File: config.mk
export PLATFORM = ihp-sg13g2
export DESIGN_NAME = collision_events_flat
export DESIGN_NICKNAME = d
export VERILOG_FILES = /design/src/rtl/asteroids_pkg.sv /design/src/rtl/collision_events_if.sv /design/src/rtl/collision_events_frame_countdown.sv /design/src/rtl/collision_events.sv /design/src/flat_wrapper.sv
export SDC_FILE = /design/constraint.sdc
export NUM_CORES = 1
export LEC_CHECK = 0
export ABC_AREA = 1
export BUFFER_PORTS_ARGS = -buffer_cell sg13g2_buf_2
export CORE_AREA = 18 18 81 84
export DETAILED_ROUTE_END_ITERATION = 10
export DIE_AREA = 0 0 99 102
export GPL_TIMING_DRIVEN = 0
export SLEW_MARGIN = 20
export SYNTH_ARGS = -nofsm -noshare
export SYNTH_HDL_FRONTEND = slang
export SYNTH_SLANG_ARGS = --single-unit
File: constraint.sdc
create_clock -name clk -period 1.2 [get_ports clk]
set_input_delay 0.24 -clock clk [delete_from_list [all_inputs] [get_ports clk]]
set_output_delay 0.24 -clock clk [all_outputs]
set_load 0.05 [all_outputs]
File: src/rtl/asteroids_pkg.sv
// ============================================================================
// Module  : asteroids_pkg
// Brief   : Shared constants and types for the collision/event datapath.
// Revision: 1.0 - initial release
// ============================================================================
`default_nettype none

package asteroids_pkg;

   localparam int T_NUM        = 4;
   localparam int GRACE_FRAMES = 120;
   localparam int GRACE_W      = 10;

   typedef enum logic [1:0] {
      ARMED = 2'd0,
      GRACE = 2'd1,
      HALT  = 2'd2
   } coll_state_t;

endpackage

`default_nettype wire

File: src/rtl/collision_events_if.sv
// ============================================================================
// Module  : collision_events_if
// Brief   : Draw-flag inputs and frame-event outputs of collision_events.
// Revision: 1.0 - initial release
// ============================================================================
`default_nettype none

interface collision_events_if #(
   parameter int T_NUM = asteroids_pkg::T_NUM
);
   localparam int CNT_W = $clog2(T_NUM + 1);

   logic             frame_start;
   logic             game_over;
   logic             draw_ship;
   logic             draw_asteroid;
   logic [T_NUM-1:0] draw_torpedo;
   logic             die;
   logic             hit;
   logic [T_NUM-1:0] hit_mask;
   logic [CNT_W-1:0] hit_count;
   logic             invulnerable;

   modport master (
      output frame_start, game_over, draw_ship, draw_asteroid, draw_torpedo,
      input  die, hit, hit_mask, hit_count, invulnerable
   );

   modport slave (
      input  frame_start, game_over, draw_ship, draw_asteroid, draw_torpedo,
      output die, hit, hit_mask, hit_count, invulnerable
   );

endinterface

`default_nettype wire

File: src/rtl/collision_events_frame_countdown.sv
// ============================================================================
// Module  : frame_countdown
// Brief   : Loadable frame down-counter; expire pulses on an enabled count of 1.
//           Only present when COLLISION_GRACE_EN is defined.
// Revision: 1.0 - initial release
// ============================================================================
`default_nettype none

`ifdef COLLISION_GRACE_EN
module frame_countdown #(
   parameter int LOAD_VALUE = asteroids_pkg::GRACE_FRAMES,
   parameter int WIDTH      = asteroids_pkg::GRACE_W
) (
   input  logic clk,
   input  logic reset,
   input  logic load,
   input  logic en,
   output logic expire
);
   import asteroids_pkg::*;

   logic [WIDTH-1:0] count_q, count_d;

   always_comb begin
      count_d = count_q;
      if (load) begin
         count_d = WIDTH'(LOAD_VALUE);
      end else if (en && (count_q != '0)) begin
         count_d = count_q - WIDTH'(1);
      end
   end

   always_ff @(posedge clk) begin
      if (reset) begin
         count_q <= WIDTH'(LOAD_VALUE);
      end else begin
         count_q <= count_d;
      end
   end

   assign expire = en & (count_q == WIDTH'(1));

endmodule
`endif

`default_nettype wire

File: src/rtl/collision_events.sv
// ============================================================================
// Module  : collision_events
// Brief   : Frame-level collision flags -> single-cycle die/hit events, with
//           post-death invulnerability (enabled by COLLISION_GRACE_EN).
// Revision: 1.0 - initial release
// ============================================================================
`default_nettype none

module collision_events #(
   parameter int T_NUM        = asteroids_pkg::T_NUM,
   parameter int GRACE_FRAMES = asteroids_pkg::GRACE_FRAMES
) (
   input  logic               clk,
   input  logic               reset,
   collision_events_if.slave  bus
);
   import asteroids_pkg::*;

   localparam int         CNT_W    = $clog2(T_NUM + 1);
   localparam logic [1:0] ST_ARMED = ARMED;
   localparam logic [1:0] ST_HALT  = HALT;
`ifdef COLLISION_GRACE_EN
   localparam logic [1:0] ST_GRACE = GRACE;
   localparam logic [1:0] ST_RESET = ST_GRACE;
`else
   localparam logic [1:0] ST_RESET = ST_ARMED;
`endif

   logic [1:0]       state_q, state_d;
   logic             ship_f_q, ship_f_d;
   logic [T_NUM-1:0] torp_f_q, torp_f_d;
   logic             die_q, die_d;
   logic             hit_q, hit_d;
   logic [T_NUM-1:0] hit_mask_q, hit_mask_d;
   logic [CNT_W-1:0] hit_count_q, hit_count_d;

`ifdef COLLISION_GRACE_EN
   logic cd_load;
   logic cd_en;
   logic cd_expire;

   frame_countdown #(
      .LOAD_VALUE (GRACE_FRAMES),
      .WIDTH      (GRACE_W)
   ) u_frame_countdown (
      .clk    (clk),
      .reset  (reset),
      .load   (cd_load),
      .en     (cd_en),
      .expire (cd_expire)
   );
`else
   logic unused_grace_frames;
   assign unused_grace_frames = (GRACE_FRAMES > 0);
`endif

   always_comb begin
      // A coincidence on the boundary cycle belongs to the new frame: clear, then set.
      ship_f_d    = (ship_f_q & ~bus.frame_start) | (bus.draw_ship & bus.draw_asteroid);
      torp_f_d    = (torp_f_q & {T_NUM{~bus.frame_start}})
                  | (bus.draw_torpedo & {T_NUM{bus.draw_asteroid}});
      state_d     = state_q;
      die_d       = 1'b0;
      hit_mask_d  = '0;
`ifdef COLLISION_GRACE_EN
      cd_load     = 1'b0;
      cd_en       = 1'b0;
`endif
      if (bus.frame_start) begin
         if (bus.game_over) begin
            state_d = ST_HALT;
         end else begin
            case (state_q)
               ST_ARMED: begin
                  die_d      = ship_f_q;
                  hit_mask_d = torp_f_q;
`ifdef COLLISION_GRACE_EN
                  if (ship_f_q) begin
                     state_d = ST_GRACE;
                     cd_load = 1'b1;
                  end
`endif
               end
`ifdef COLLISION_GRACE_EN
               ST_GRACE: begin
                  hit_mask_d = torp_f_q;
                  cd_en      = 1'b1;
                  if (cd_expire) begin
                     state_d = ST_ARMED;
                  end
               end
`endif
               default: begin
                  state_d = state_q;
               end
            endcase
         end
      end
      hit_d       = |hit_mask_d;
      hit_count_d = '0;
      for (int i = 0; i < T_NUM; i++) begin
         hit_count_d = hit_count_d + CNT_W'(hit_mask_d[i]);
      end
   end

   always_ff @(posedge clk) begin
      if (reset) begin
         state_q     <= ST_RESET;
         ship_f_q    <= 1'b0;
         torp_f_q    <= '0;
         die_q       <= 1'b0;
         hit_q       <= 1'b0;
         hit_mask_q  <= '0;
         hit_count_q <= '0;
      end else begin
         state_q     <= state_d;
         ship_f_q    <= ship_f_d;
         torp_f_q    <= torp_f_d;
         die_q       <= die_d;
         hit_q       <= hit_d;
         hit_mask_q  <= hit_mask_d;
         hit_count_q <= hit_count_d;
      end
   end

   assign bus.die       = die_q;
   assign bus.hit       = hit_q;
   assign bus.hit_mask  = hit_mask_q;
   assign bus.hit_count = hit_count_q;
`ifdef COLLISION_GRACE_EN
   assign bus.invulnerable = (state_q == ST_GRACE);
`else
   assign bus.invulnerable = 1'b0;
`endif

endmodule

`default_nettype wire

File: src/flat_wrapper.sv
// flat-port wrapper written by rule: the top's interface ports become plain ports
module collision_events_flat import asteroids_pkg::*;
#(
   parameter int T_NUM        = asteroids_pkg::T_NUM,
   parameter int GRACE_FRAMES = asteroids_pkg::GRACE_FRAMES
)
  (clk, reset, bus_frame_start, bus_game_over, bus_draw_ship, bus_draw_asteroid, bus_draw_torpedo, bus_die, bus_hit, bus_hit_mask, bus_hit_count, bus_invulnerable);
  collision_events_if #(.T_NUM(T_NUM)) bus_i ();
  input  logic clk;
  input  logic reset;
  input wire logic [$bits(bus_i.frame_start)-1:0] bus_frame_start;
  input wire logic [$bits(bus_i.game_over)-1:0] bus_game_over;
  input wire logic [$bits(bus_i.draw_ship)-1:0] bus_draw_ship;
  input wire logic [$bits(bus_i.draw_asteroid)-1:0] bus_draw_asteroid;
  input wire logic [$bits(bus_i.draw_torpedo)-1:0] bus_draw_torpedo;
  output wire logic [$bits(bus_i.die)-1:0] bus_die;
  output wire logic [$bits(bus_i.hit)-1:0] bus_hit;
  output wire logic [$bits(bus_i.hit_mask)-1:0] bus_hit_mask;
  output wire logic [$bits(bus_i.hit_count)-1:0] bus_hit_count;
  output wire logic [$bits(bus_i.invulnerable)-1:0] bus_invulnerable;
  assign bus_i.frame_start = bus_frame_start;
  assign bus_i.game_over = bus_game_over;
  assign bus_i.draw_ship = bus_draw_ship;
  assign bus_i.draw_asteroid = bus_draw_asteroid;
  assign bus_i.draw_torpedo = bus_draw_torpedo;
  assign bus_die = bus_i.die;
  assign bus_hit = bus_i.hit;
  assign bus_hit_mask = bus_i.hit_mask;
  assign bus_hit_count = bus_i.hit_count;
  assign bus_invulnerable = bus_i.invulnerable;
  collision_events #(.T_NUM(T_NUM), .GRACE_FRAMES(GRACE_FRAMES)) u_core (.clk(clk), .reset(reset), .bus(bus_i));
endmodule
==> metrics.md, run 1 <==
| Metric | Value |
|---|---|
| Metal4 WL | 5 um |
| Clock share of power | 20.4% |
| Slew margin rel. | 93.5% |
| Post-CTS resize count | 0 |
| Fin crit share | 79.2% |
| Vias | 500 |
| Remaining Overflow, GRT | 0 |
| IO Pins | 20 |
| Vias per std cell | 4.67 |
| DP Area | 1440 um^2 |
| Filler cell count | 265 |
| Worst EP arrival | 1.01 ns |
| Final hold vios | 0 |
| Setup TNS | 0 ns |
| Clock insertion delay at the later pin of the skew report | 0.18 ns |
| First-pass GRT wire length | 3.02 mm |
| Maximum fanout along the worst path | 3 |
| Min Tclk post-route | 0.950 ns |
| Combinational power share | 6.6% |
| Metal3 wire len | 853 um |
| Drt pass-1 iters | 4 |
| Root buf cell | buf_2 |
| Mapped cell area | 1170 um^2 |
| Layout cell share with drive strength beyond 1 | 27.1% |
| Num CTS Buffers | 5 |
| Final Cell Area | 1500 um^2 |
| Syn Area/Cell | 17.2 um^2 |
| FP Rows | 17 |
| DP Wirelength | 1.63 mm |
| Status | completed |
| Sw Share | 16.3% |
| TritonCTS clock tree | built |
| Layout area overhead | 27.6% |
| Clk sinks | 15 |
| Crit-path slowest cell | dfrbpq_1 |
| Antenna fix cells | 0 |
| Worst path cell trace | inv_2 -> nand3_1 -> a21oi_2 -> nand3_1 -> inv_1 -> a21oi_1 -> a21oi_1 |
| Worst VDD drop | 2790 uV |
| N_taps | 0 |
| Die area | 10100 um^2 |
| P_sw | 155 uW |
| Clk buf depth | 2 |
| Routability Congestion | 0.472 |
| Pint | 799 uW |
| Pleak | 0.162 uW |
| Pwr per Cell Area | 638 nW/um^2 |
| Flop and latch count out of synthesis | 15 |
| Worst Path Required | 1.26 ns |
| Final Skew | 0.00525 ns |
| Synth top area share | 62.7% |
| CTS clk-pin slew, worst paths | 0.05 ns |
| Sequential share of the synthesized area | 62.7% |
| Sequential cell fraction of total power | 73.0% |
| Initial Utilization | 29.2% |
| Hold buffers post-CTS | 0 |
| Routed Metal2 length | 1.11 mm |
| Crit-path max cell delay | 0.20 ns |
| Port bufs | 18 |
| Yosys warning count | 1 |
| Crit end category | flip-flop |
| Remaining routing DRC violations | 0 |
| Setup violators final | 0 |
| Post-CTS Setup Repair Bufs | 0 |
| Final #Nets | 118 |
| GRT Util Overall | 2.93% |
| Main synth FF type | dfrbpq_1 |
| H-Tree Depth | 2 |
| Yosys top cell by area | dfrbpq_1 |
| Top cells by area, synth | dfrbpq_1 (63%), nor2_1 (8.1%), a22oi_1 (4.6%), nand2_1 (4.3%), a21oi_1 (3.9%) |
| Violation count after the first detailed-route iteration | 34 |
| Max-slew violation count | 0 |
| Gate Count Post-Synth | 68 |
| Total core area | 4010 um^2 |
| Vias in the first global route | 511 |
| DR WL/cell | 18.4 um |
| Type of origin of the critical path | flip-flop |
| Worst Hold Class | primary input to flip-flop |
| Die W | 99 um |
| RSZ-0062 raised after global routing | no |
| Antenna violations before repair | 0 |
| Max-Cap Viols | 0 |
| Largest net degree at the start of global routing | 9 |
| Max-fanout violation count | 0 |
| Final wirelength | 1.97 mm |
| Max Fclk | 1.05 GHz |
| Synth unique cells | 17 |
| WS Path Type | flip-flop to flip-flop |
| Actual slew at the worst max-slew pin | 0.162 ns |
| DRT antenna net count | 0 |
| Die H | 102 um |
==> layout by cell type, fill, tap and decap left out, drive strengths merged <==
master  synthesis  layout
tiehi           1      15
nor2           13      13
buf             2      26
nor3            1       1
a21oi           6       6
dfrbpq         15      15
nand4           1       1
inv            10      11
tielo           1       1
nand2           7       7
nor2b           2       2
nand3           4       4
a22oi           5       5
==> routing by layer <==
metal | vias to the layer above | share of wire, % | global-route usage (%)
Metal4 | 0 | 0.25 | 0
Metal3 | 2 | 43 | 4.27
Metal5 | - | 0 | 0
Metal2 | 207 | 56 | 7.80
Metal1 | 291 | - | -
==> flip-flops by register name, summed over array words and instances (netlist names) <==
name / flops
u_core.bus.hit: 1
u_core.state_q: 1
u_core.ship_f_q: 1
u_core.bus.hit_mask: 4
u_core.bus.hit_count: 3
u_core.torp_f_q: 4
u_core.bus.die: 1
==> critical path: cells and delay by family, from the launching register on <==
kind,cells,cell delay (ns)
AO/OA/AOI/OAI,3,0.23
flip-flops,1,0.20
buffers and inverters,2,0.10
AND/OR/NAND/NOR,2,0.30
==> power groups by stage <==
stage / combinational (uW) / clock (uW) / sequential [uW]
floorplan: 32.7 / 0 / 713
global placement: 60.9 / 0 / 706
detailed placement: 63.1 / 0 / 706
CTS: 63.2 / 201 / 697
global route: 70.6 / 226 / 696
finish: 63.5 / 194 / 697
==> cells by family (layout without fill, tap and decap cells) <==
| family | Yosys count | count (layout) | synth area share [%] |
|---|---|---|---|
| and+or+nand+nor | 28 | 28 | 19.7 |
| DFF | 15 | 15 | 62.7 |
| buffers and inverters | 12 | 37 | 6.66 |
| AOI/OAI and AO/OA | 11 | 11 | 9.74 |
| other | 2 | 16 | 1.24 |
==> Yosys cell counts, types with 2 or more instances <==
| library cell | n |
|---|---|
| inv_2 | 2 |
| buf_1 | 2 |
| dfrbpq_1 | 15 |
| nor2_1 | 13 |
| a22oi_1 | 5 |
| nand2_1 | 7 |
| nand3_1 | 4 |
| inv_1 | 7 |
| a21oi_1 | 5 |
==> metrics by stage <==
stage	instances	total power (uW)	hold slack [ns]	utilization (%)	setup slack [ns]
CTS	107	961	0.248	37.3	0.257
detailed placement	101	769	0.277	36.0	0.138
global route	107	993	0.237	37.3	0.160
floorplan	82	745	0.257	-	0.317
finish	107	955	0.252	37.3	0.250
global placement	100	767	0.269	35.8	0.152
==> final timing paths <==
check / to / from / slack, ns / cells after the start
max: u_core.bus.hit_count[1]$_SDFF_PP0_ / u_core.state_q[1]$_SDFFE_PP0P_ / 0.25 / 7
min: u_core.state_q[1]$_SDFFE_PP0P_ / bus_frame_start / 0.25 / 3
max reg2reg: u_core.bus.hit_count[1]$_SDFF_PP0_ / u_core.state_q[1]$_SDFFE_PP0P_ / 0.25 / 7
min reg2reg: u_core.bus.die$_SDFF_PP0_ / u_core.ship_f_q$_SDFF_PP0_ / 0.29 / 1
==> cell type report <==
| class | instances | area, um^2 | area share, % |
|---|---|---|---|
| Tie cell | 16 | 116 | 7.77 |
| Inverter | 10 | 63.5 | 4.25 |
| Buffer | 2 | 14.5 | 0.971 |
| Multi-Input combinational cell | 39 | 345 | 23.1 |
| Sequential cell | 15 | 735 | 49.2 |
| Timing Repair Buffer | 19 | 171 | 11.4 |
| Clock buffer | 5 | 45.4 | 3.03 |
| Clock inverter | 1 | 5.44 | 0.364 |
Note: power is estimated with default switching activity, not from simulation.
==> run 2: changes to the inputs <==
==> constraint.sdc (replaced) <==
create_clock -name clk -period 0.9 [get_ports clk]
set_input_delay 0.18 -clock clk [delete_from_list [all_inputs] [get_ports clk]]
set_output_delay 0.18 -clock clk [all_outputs]
set_load 0.05 [all_outputs]
==> run 2 against run 1 <==
The run now ends with setup timing unresolved. Wire length up 5.3%. Cell area grew 4.4%. Via count increased by 5.8%. Hold slack worse by 0.061 ns. Clock skew about the same. Critical path depth is the same. Total power rose by 34%. Clock power increased by 34%. Register-to-register slack worse by 0.30 ns. Sequential cell count is the same. Critical path type unchanged. Critical endpoint unchanged. Largest cell class unchanged. Highest routed layer unchanged.
==> metrics.md, run 2 (synthesis gave the netlist of run 1 again) <==
| Metric | Value |
|---|---|
| Final #Nets | 125 (was 118) |
| GRT Util Overall | 3.14% (was 2.93%) |
| Slew margin rel. | 92.9% (was 93.5%) |
| Vias | 529 (was 500) |
| Root buf cell | buf_2 (unchanged) |
| Critical Path Start | u_core.state_q[1]$_SDFFE_PP0P_ (unchanged) |
| Final hold vios | 0 (unchanged) |
| Max Fclk | 1.05 GHz (about the same) |
| Actual slew at the worst max-slew pin | 0.177 ns (was 0.162 ns) |
| Clk buf depth | 2 (unchanged) |
| WS Path Type | flip-flop to flip-flop (unchanged) |
| Die H | 102 um (unchanged) |
| Type of origin of the critical path | flip-flop (unchanged) |
| TritonCTS clock tree | built (unchanged) |
| Initial Utilization | 29.2% (unchanged) |
| Final wirelength | 2.08 mm (was 1.97 mm) |
| Final WS setup | -0.0551 ns (was 0.250 ns) |
| Worst Hold Class | primary input to flip-flop (unchanged) |
| Antenna violations before repair | 0 (unchanged) |
| Clk sinks | 15 (unchanged) |
| Worst VDD drop | 2020 uV (was 2790 uV) |
| Die W | 99 um (unchanged) |
| Dpl cells | 101 (unchanged) |
| Most common cell after layout, fill and taps aside | buf_2 (unchanged) |
| Hold buffers post-CTS | 0 (unchanged) |
| DR WL/cell | 18.2 um (was 18.4 um) |
| Layout area overhead | 33.1% (was 27.6%) |
| Vias per std cell | 4.64 (was 4.67) |
| Failing checks | setup timing |
| Largest net degree at the start of global routing | 9 (unchanged) |
| DP Worst Slack | -0.102 ns (was 0.138 ns) |
| DRT antenna net count | 0 (unchanged) |
| Layout Utilization | 38.9% (was 37.3%) |
| Clock insertion delay at the later pin of the skew report | 0.18 ns (about the same) |
| Layout cell share with drive strength beyond 1 | 29.8% (was 27.1%) |
| DP Wirelength | 1.63 mm (unchanged) |
| Crit end category | flip-flop (unchanged) |
| Antenna fix cells | 0 (unchanged) |
| FP Rows | 17 (unchanged) |
| Reg2reg end | u_core.bus.hit_count[1]$_SDFF_PP0_ (unchanged) |
| Routability Congestion | 0.472 (unchanged) |
| CP endpoint | u_core.bus.hit_count[1]$_SDFF_PP0_ (unchanged) |
| Die area | 10100 um^2 (unchanged) |
| Status | finished, violations left (was completed) |
| H-Tree Depth | 2 (unchanged) |
| Worst hold margin | 0.191 ns (was 0.252 ns) |
| Worst reg2reg setup slack | -0.06 ns (was 0.25 ns) |
| First-pass GRT wire length | 3.27 mm (was 3.02 mm) |
| Setup violators final | 3 (was 0) |
| Reg2reg start | u_core.state_q[1]$_SDFFE_PP0P_ (unchanged) |
| Remaining Overflow, GRT | 0 (unchanged) |
| N_taps | 0 (unchanged) |
| CTS clk-pin slew, worst paths | 0.05 ns (about the same) |
| Worst EP arrival | 1.01 ns (about the same) |
| Remaining routing DRC violations | 0 (unchanged) |
| R2r worst-path depth | 7 (unchanged) |
| Pleak | 0.157 uW (was 0.162 uW) |
| IO Pins | 20 (unchanged) |
| Total core area | 4010 um^2 (unchanged) |
| Worst Path Required | 0.96 ns (was 1.26 ns) |
| Most frequent cells in the layout | buf_2 (24), tiehi (15), dfrbpq_1 (14) (was buf_2 (23), dfrbpq_1 (15), tiehi (15)) |
| Final Skew | 0.00558 ns (was 0.00525 ns) |
| Fin crit share | 106% (was 79.2%) |
| Max-Cap Viols | 0 (unchanged) |
| Pwr per Cell Area | 819 nW/um^2 (was 638 nW/um^2) |
| RSZ-0062 raised after global routing | yes (was no) |
| Fin cells | 114 (was 107) |
| Max-slew violation count | 0 (unchanged) |
| Port bufs | 18 (unchanged) |
| Max-fanout violation count | 0 (unchanged) |
| Drt pass-1 iters | 4 (unchanged) |
| Min Tclk post-route | 0.955 ns (was 0.950 ns) |
| Maximum fanout along the worst path | 3 (unchanged) |
| Num CTS Buffers | 5 (unchanged) |
| Violation count after the first detailed-route iteration | 15 (was 34) |
| Vias in the first global route | 547 (was 511) |
run 2: worst min path at each step:
stage | start | endpoint | cells past startpoint
floorplan | u_core.ship_f_q$_SDFF_PP0_ | u_core.bus.die$_SDFF_PP0_ | 1
global placement | u_core.ship_f_q$_SDFF_PP0_ | u_core.bus.die$_SDFF_PP0_ | 1
detailed placement | u_core.ship_f_q$_SDFF_PP0_ | u_core.bus.die$_SDFF_PP0_ | 1
CTS | bus_frame_start | u_core.state_q[1]$_SDFFE_PP0P_ | 3
global route | bus_draw_torpedo[1] | u_core.torp_f_q[1]$_SDFF_PP0_ | 3
finish | bus_game_over | u_core.state_q[1]$_SDFFE_PP0P_ | 3
run 2: layout make-up:
cell class,count,area [um^2]
Clock inverter,1,5.44
Timing Repair Buffer,26,223
Multi-Input combinational cell,39,354
Tie cell,16,116
Fill cell,267,2450
Sequential cell,15,737
Clock buffer,5,45.4
Buffer,2,14.5
Inverter,10,65.3
run 2: per-stage QoR:
| stage | total power, uW | area, um^2 | setup TNS [ns] |
|---|---|---|---|
| detailed placement | 1030 | 1440 | -0.273 |
| floorplan | 994 | 1270 | 0 |
| global placement | 1020 | 1440 | -0.201 |
| global route | 1330 | 1560 | -0.431 |
| finish | 1280 | 1560 | -0.120 |
| CTS | 1280 | 1550 | -0.0142 |
run 2: worst max-delay path, cell delays in order, from the launching register on:
cell and delay [ns]:
dfrbpq_2 0.20, inv_2 0.03, nand3_1 0.16, a21oi_2 0.13, nand3_1 0.14, inv_1 0.07
a21oi_2 0.04, a21oi_1 0.06
run 2: repair_timing:
| action | in CTS | in global routing |
|---|---|---|
| endpoints found under the setup margin | 3 | 4 |
| pin swaps | 4 | 4 |
| setup buffers | 7 | 1 |
| resized for setup | 1 | 4 |
run 2: where the power goes:
part / switching, uW / internal [uW]
sequential: 6.48 / 923
combinational: 56.9 / 31.7
clock: 146 / 113
total: 209 / 1070
run 2: metal layers:
metal	GRT usage, %	wire (um)
Metal5	0	0
Metal3	4.61	878
Metal2	8.32	1170
Metal4	0	25
==> run 3: changes to the inputs <==
--- a/config.mk
+++ b/config.mk
@@ -11,7 +11,7 @@
 export DETAILED_ROUTE_END_ITERATION = 10
 export DIE_AREA = 0 0 99 102
 export GPL_TIMING_DRIVEN = 0
-export SLEW_MARGIN = 20
+export PLACE_DENSITY_LB_ADDON = 0.15
 export SYNTH_ARGS = -nofsm -noshare
 export SYNTH_HDL_FRONTEND = slang
 export SYNTH_SLANG_ARGS = --single-unit
==> run 3 against run 2 <==
The flow still finishes with violations (setup timing). Non-clock buffer count is 4 lower. Sequential share of layout area is 0.44 points higher. Wire length decreased by 6.5%. Hold slack better by 0.016 ns. Critical path type unchanged. First-iteration DRC count rose by 6.7%. Cell area fell by 0.93%. Clock power decreased by 3%. Critical path depth is the same. Total power fell by 0.53%. Fmax grew 2.2%. Critical endpoint is now u_core.bus.hit_count[0]$_SDFF_PP0_. Largest cell class unchanged.
==> metrics.md, run 3 (synthesis gave the netlist of run 1 again) <==
| Metric | Value |
|---|---|
| Status | finished, violations left (unchanged) |
| Failing checks | setup timing (unchanged) |
| Pwr per Cell Area | 822 nW/um^2 (was 819 nW/um^2) |
| Num CTS Buffers | 5 (unchanged) |
| Register Area | 737 um^2 (unchanged) |
| Final #Nets | 121 (was 125) |
| Type of origin of the critical path | flip-flop (unchanged) |
| Max-Cap Viols | 0 (unchanged) |
| Worst reg2reg setup slack | -0.03 ns (was -0.06 ns) |
| First-pass GRT wire length | 3.15 mm (was 3.27 mm) |
| Final Skew | 0.00268 ns (was 0.00558 ns) |
| H-Tree Depth | 2 (unchanged) |
| Setup violators final | 2 (was 3) |
| Slew margin rel. | 92.9% (about the same) |
| Die area | 10100 um^2 (unchanged) |
| Vias | 487 (was 529) |
| Max-slew violation count | 0 (unchanged) |
| WHS Path Cells | 3 (unchanged) |
| Worst path cell trace | inv_2 -> nand3_1 -> a21oi_2 -> nand3_1 -> nand3_1 -> nand2_1 -> nor2_1 (was inv_2 -> nand3_1 -> a21oi_2 -> nand3_1 -> inv_1 -> a21oi_2 -> a21oi_1) |
| Metal3 wire len | 800 um (was 878 um) |
| Clock insertion delay at the later pin of the skew report | 0.17 ns (was 0.18 ns) |
| Final wirelength | 1.94 mm (was 2.08 mm) |
| Crit path buf inv count | 1 (was 2) |
| Worst Hold Class | primary input to flip-flop (unchanged) |
| Worst hold margin | 0.207 ns (was 0.191 ns) |
| Actual slew at the worst max-slew pin | 0.178 ns (was 0.177 ns) |
| Antenna fix cells | 0 (unchanged) |
| Metal4 WL | 3 um (was 25 um) |
| Layout area overhead | 31.9% (was 33.1%) |
| Critical hold path startpoint | bus_draw_torpedo[2] (was bus_game_over) |
| Vias in the first global route | 492 (was 547) |
| Total core area | 4010 um^2 (unchanged) |
| Reg2reg start | u_core.state_q[1]$_SDFFE_PP0P_ (unchanged) |
| Crit-path leading delay family | simple AND/OR/NAND/NOR gates (unchanged) |
| N_taps | 0 (unchanged) |
| Root buf cell | buf_2 (unchanged) |
| IO Pins | 20 (unchanged) |
| Routed Metal2 length | 1.14 mm (was 1.17 mm) |
| Final WS setup | -0.0344 ns (was -0.0551 ns) |
| Layout Utilization | 38.6% (was 38.9%) |
| Setup TNS | -0.0639 ns (was -0.120 ns) |
| WS Path Type | flip-flop to flip-flop (unchanged) |
| R2r worst-path depth | 7 (unchanged) |
| Multi-input gate area | 368 um^2 (was 354 um^2) |
| DP Wirelength | 1.56 mm (was 1.63 mm) |
| Most frequent cells in the layout | buf_2 (23), tiehi (15), dfrbpq_1 (14) (was buf_2 (24), tiehi (15), dfrbpq_1 (14)) |
| Worst Path Required | 0.95 ns (was 0.96 ns) |
| Clk sinks | 15 (unchanged) |
| Crit-path slowest cell | dfrbpq_2 (unchanged) |
| Max Fclk | 1.07 GHz (was 1.05 GHz) |
| Pleak | 0.158 uW (was 0.157 uW) |
| DRT antenna net count | 0 (unchanged) |
| Worst Hold Endpoint | u_core.torp_f_q[2]$_SDFF_PP0_ (was u_core.state_q[1]$_SDFFE_PP0P_) |
| Remaining routing DRC violations | 0 (unchanged) |
| Most used cell, CP | nand3_1 |
| Layout cell share with drive strength beyond 1 | 33.6% (was 29.8%) |
| Max-fanout violation count | 0 (unchanged) |
| TritonCTS clock tree | built (unchanged) |
| Crit end category | flip-flop (unchanged) |
| Port bufs | 18 (unchanged) |
| Antenna violations before repair | 0 (unchanged) |
| Most common cell after layout, fill and taps aside | buf_2 (unchanged) |
| DR WL/cell | 17.7 um (was 18.2 um) |
| Die W | 99 um (unchanged) |
| RSZ-0062 raised after global routing | yes (unchanged) |
| Final hold vios | 0 (unchanged) |
| Crit-path max cell delay | 0.20 ns (about the same) |
| Largest net degree at the start of global routing | 9 (unchanged) |
| Violation count after the first detailed-route iteration | 16 (was 15) |
| Drt pass-1 iters | 2 (was 4) |
| Initial Utilization | 29.2% (unchanged) |
| Remaining Overflow, GRT | 0 (unchanged) |
| CTS clk-pin slew, worst paths | 0.05 ns (about the same) |
| Reg2reg end | u_core.bus.hit_count[0]$_SDFF_PP0_ (was u_core.bus.hit_count[1]$_SDFF_PP0_) |
| Worst EP arrival | 0.99 ns (was 1.01 ns) |
| Fin crit share | 104% (was 106%) |
| Min Tclk post-route | 0.934 ns (was 0.955 ns) |
| Die H | 102 um (unchanged) |
| Hold buffers post-CTS | 0 (unchanged) |
| FP Rows | 17 (unchanged) |
| DP Worst Slack | -0.121 ns (was -0.102 ns) |
| Filler cell count | 269 (was 267) |
| Worst VDD drop | 10600 uV (was 2020 uV) |
| Vias per std cell | 4.43 (was 4.64) |
| GRT Util Overall | 3.00% (was 3.14%) |
| Routability Congestion | 0.470 (was 0.472) |
| Clk buf depth | 2 (unchanged) |
| Maximum fanout along the worst path | 3 (unchanged) |
-- run 3: per-layer routing --
| layer | vias to the layer above | track usage [%] | share of wire (%) |
|---|---|---|---|
| Metal3 | 2 | 4.42 | 41 |
| Metal1 | 296 | - | - |
| Metal2 | 189 | 7.95 | 59 |
| Metal4 | 0 | 0 | 0.15 |
| Metal5 | - | 0 | 0 |
-- run 3: how the worst max path moves through the flow --
| stage | slack [ns] | endpoint | startpoint | depth (start not counted) |
|---|---|---|---|---|
| finish | -0.03 | u_core.bus.hit_count[0]$_SDFF_PP0_ | u_core.state_q[1]$_SDFFE_PP0P_ | 7 |
| global route | -0.12 | u_core.bus.hit_count[0]$_SDFF_PP0_ | u_core.state_q[1]$_SDFFE_PP0P_ | 7 |
| CTS | -0.03 | u_core.bus.hit_count[0]$_SDFF_PP0_ | u_core.state_q[1]$_SDFFE_PP0P_ | 7 |
| detailed placement | -0.12 | u_core.bus.hit_count[0]$_SDFF_PP0_ | bus_game_over | 8 |
| global placement | -0.1 | u_core.bus.hit_count[0]$_SDFF_PP0_ | bus_game_over | 8 |
| floorplan | 0.07 | u_core.bus.hit_count[0]$_SDFF_PP0_ | u_core.state_q[1]$_SDFFE_PP0P_ | 7 |
-- run 3: through the flow --
step                total power [uW]  cell area, um^2  instances
floorplan                        994             1270         82
global route                    1320             1550        110
global placement                1020             1440        100
finish                          1270             1550        110
detailed placement              1030             1440        101
CTS                             1280             1530        111
-- run 3: final cells by class --
type | instances | share of cell area (%)
multi-input cells | 39 | 23.8
repair buffers | 22 | 12.4
tie cells | 16 | 7.51
clock buffers | 5 | 2.93
inverters | 10 | 4.34
flip-flops and latches | 15 | 47.7
clock inverters | 1 | 0.352
plain buffers | 2 | 0.939
-- run 3: worst min-delay path, delay by kind of cell --
kind	cells	cell delay (ns)
buffers and inverters	1	0.06
AOI/OAI and AO/OA	1	0.08
and+or+nand+nor	1	0.03
-- run 3: power breakdown --
| part | internal, uW | switching (uW) |
|---|---|---|
| clock network | 113 | 138 |
| registers | 924 | 6.81 |
| logic | 32.5 | 57.1 |
| total | 1070 | 201 |
-- run 3: repair_timing --
action | in CTS | in global routing
pin swaps | 3 | 5
gates cloned | 0 | 0
setup buffers | 4 | 2
endpoints found under the hold margin | 0 | 0
resized for setup | 3 | 5
endpoints found under the setup margin | 2 | 4
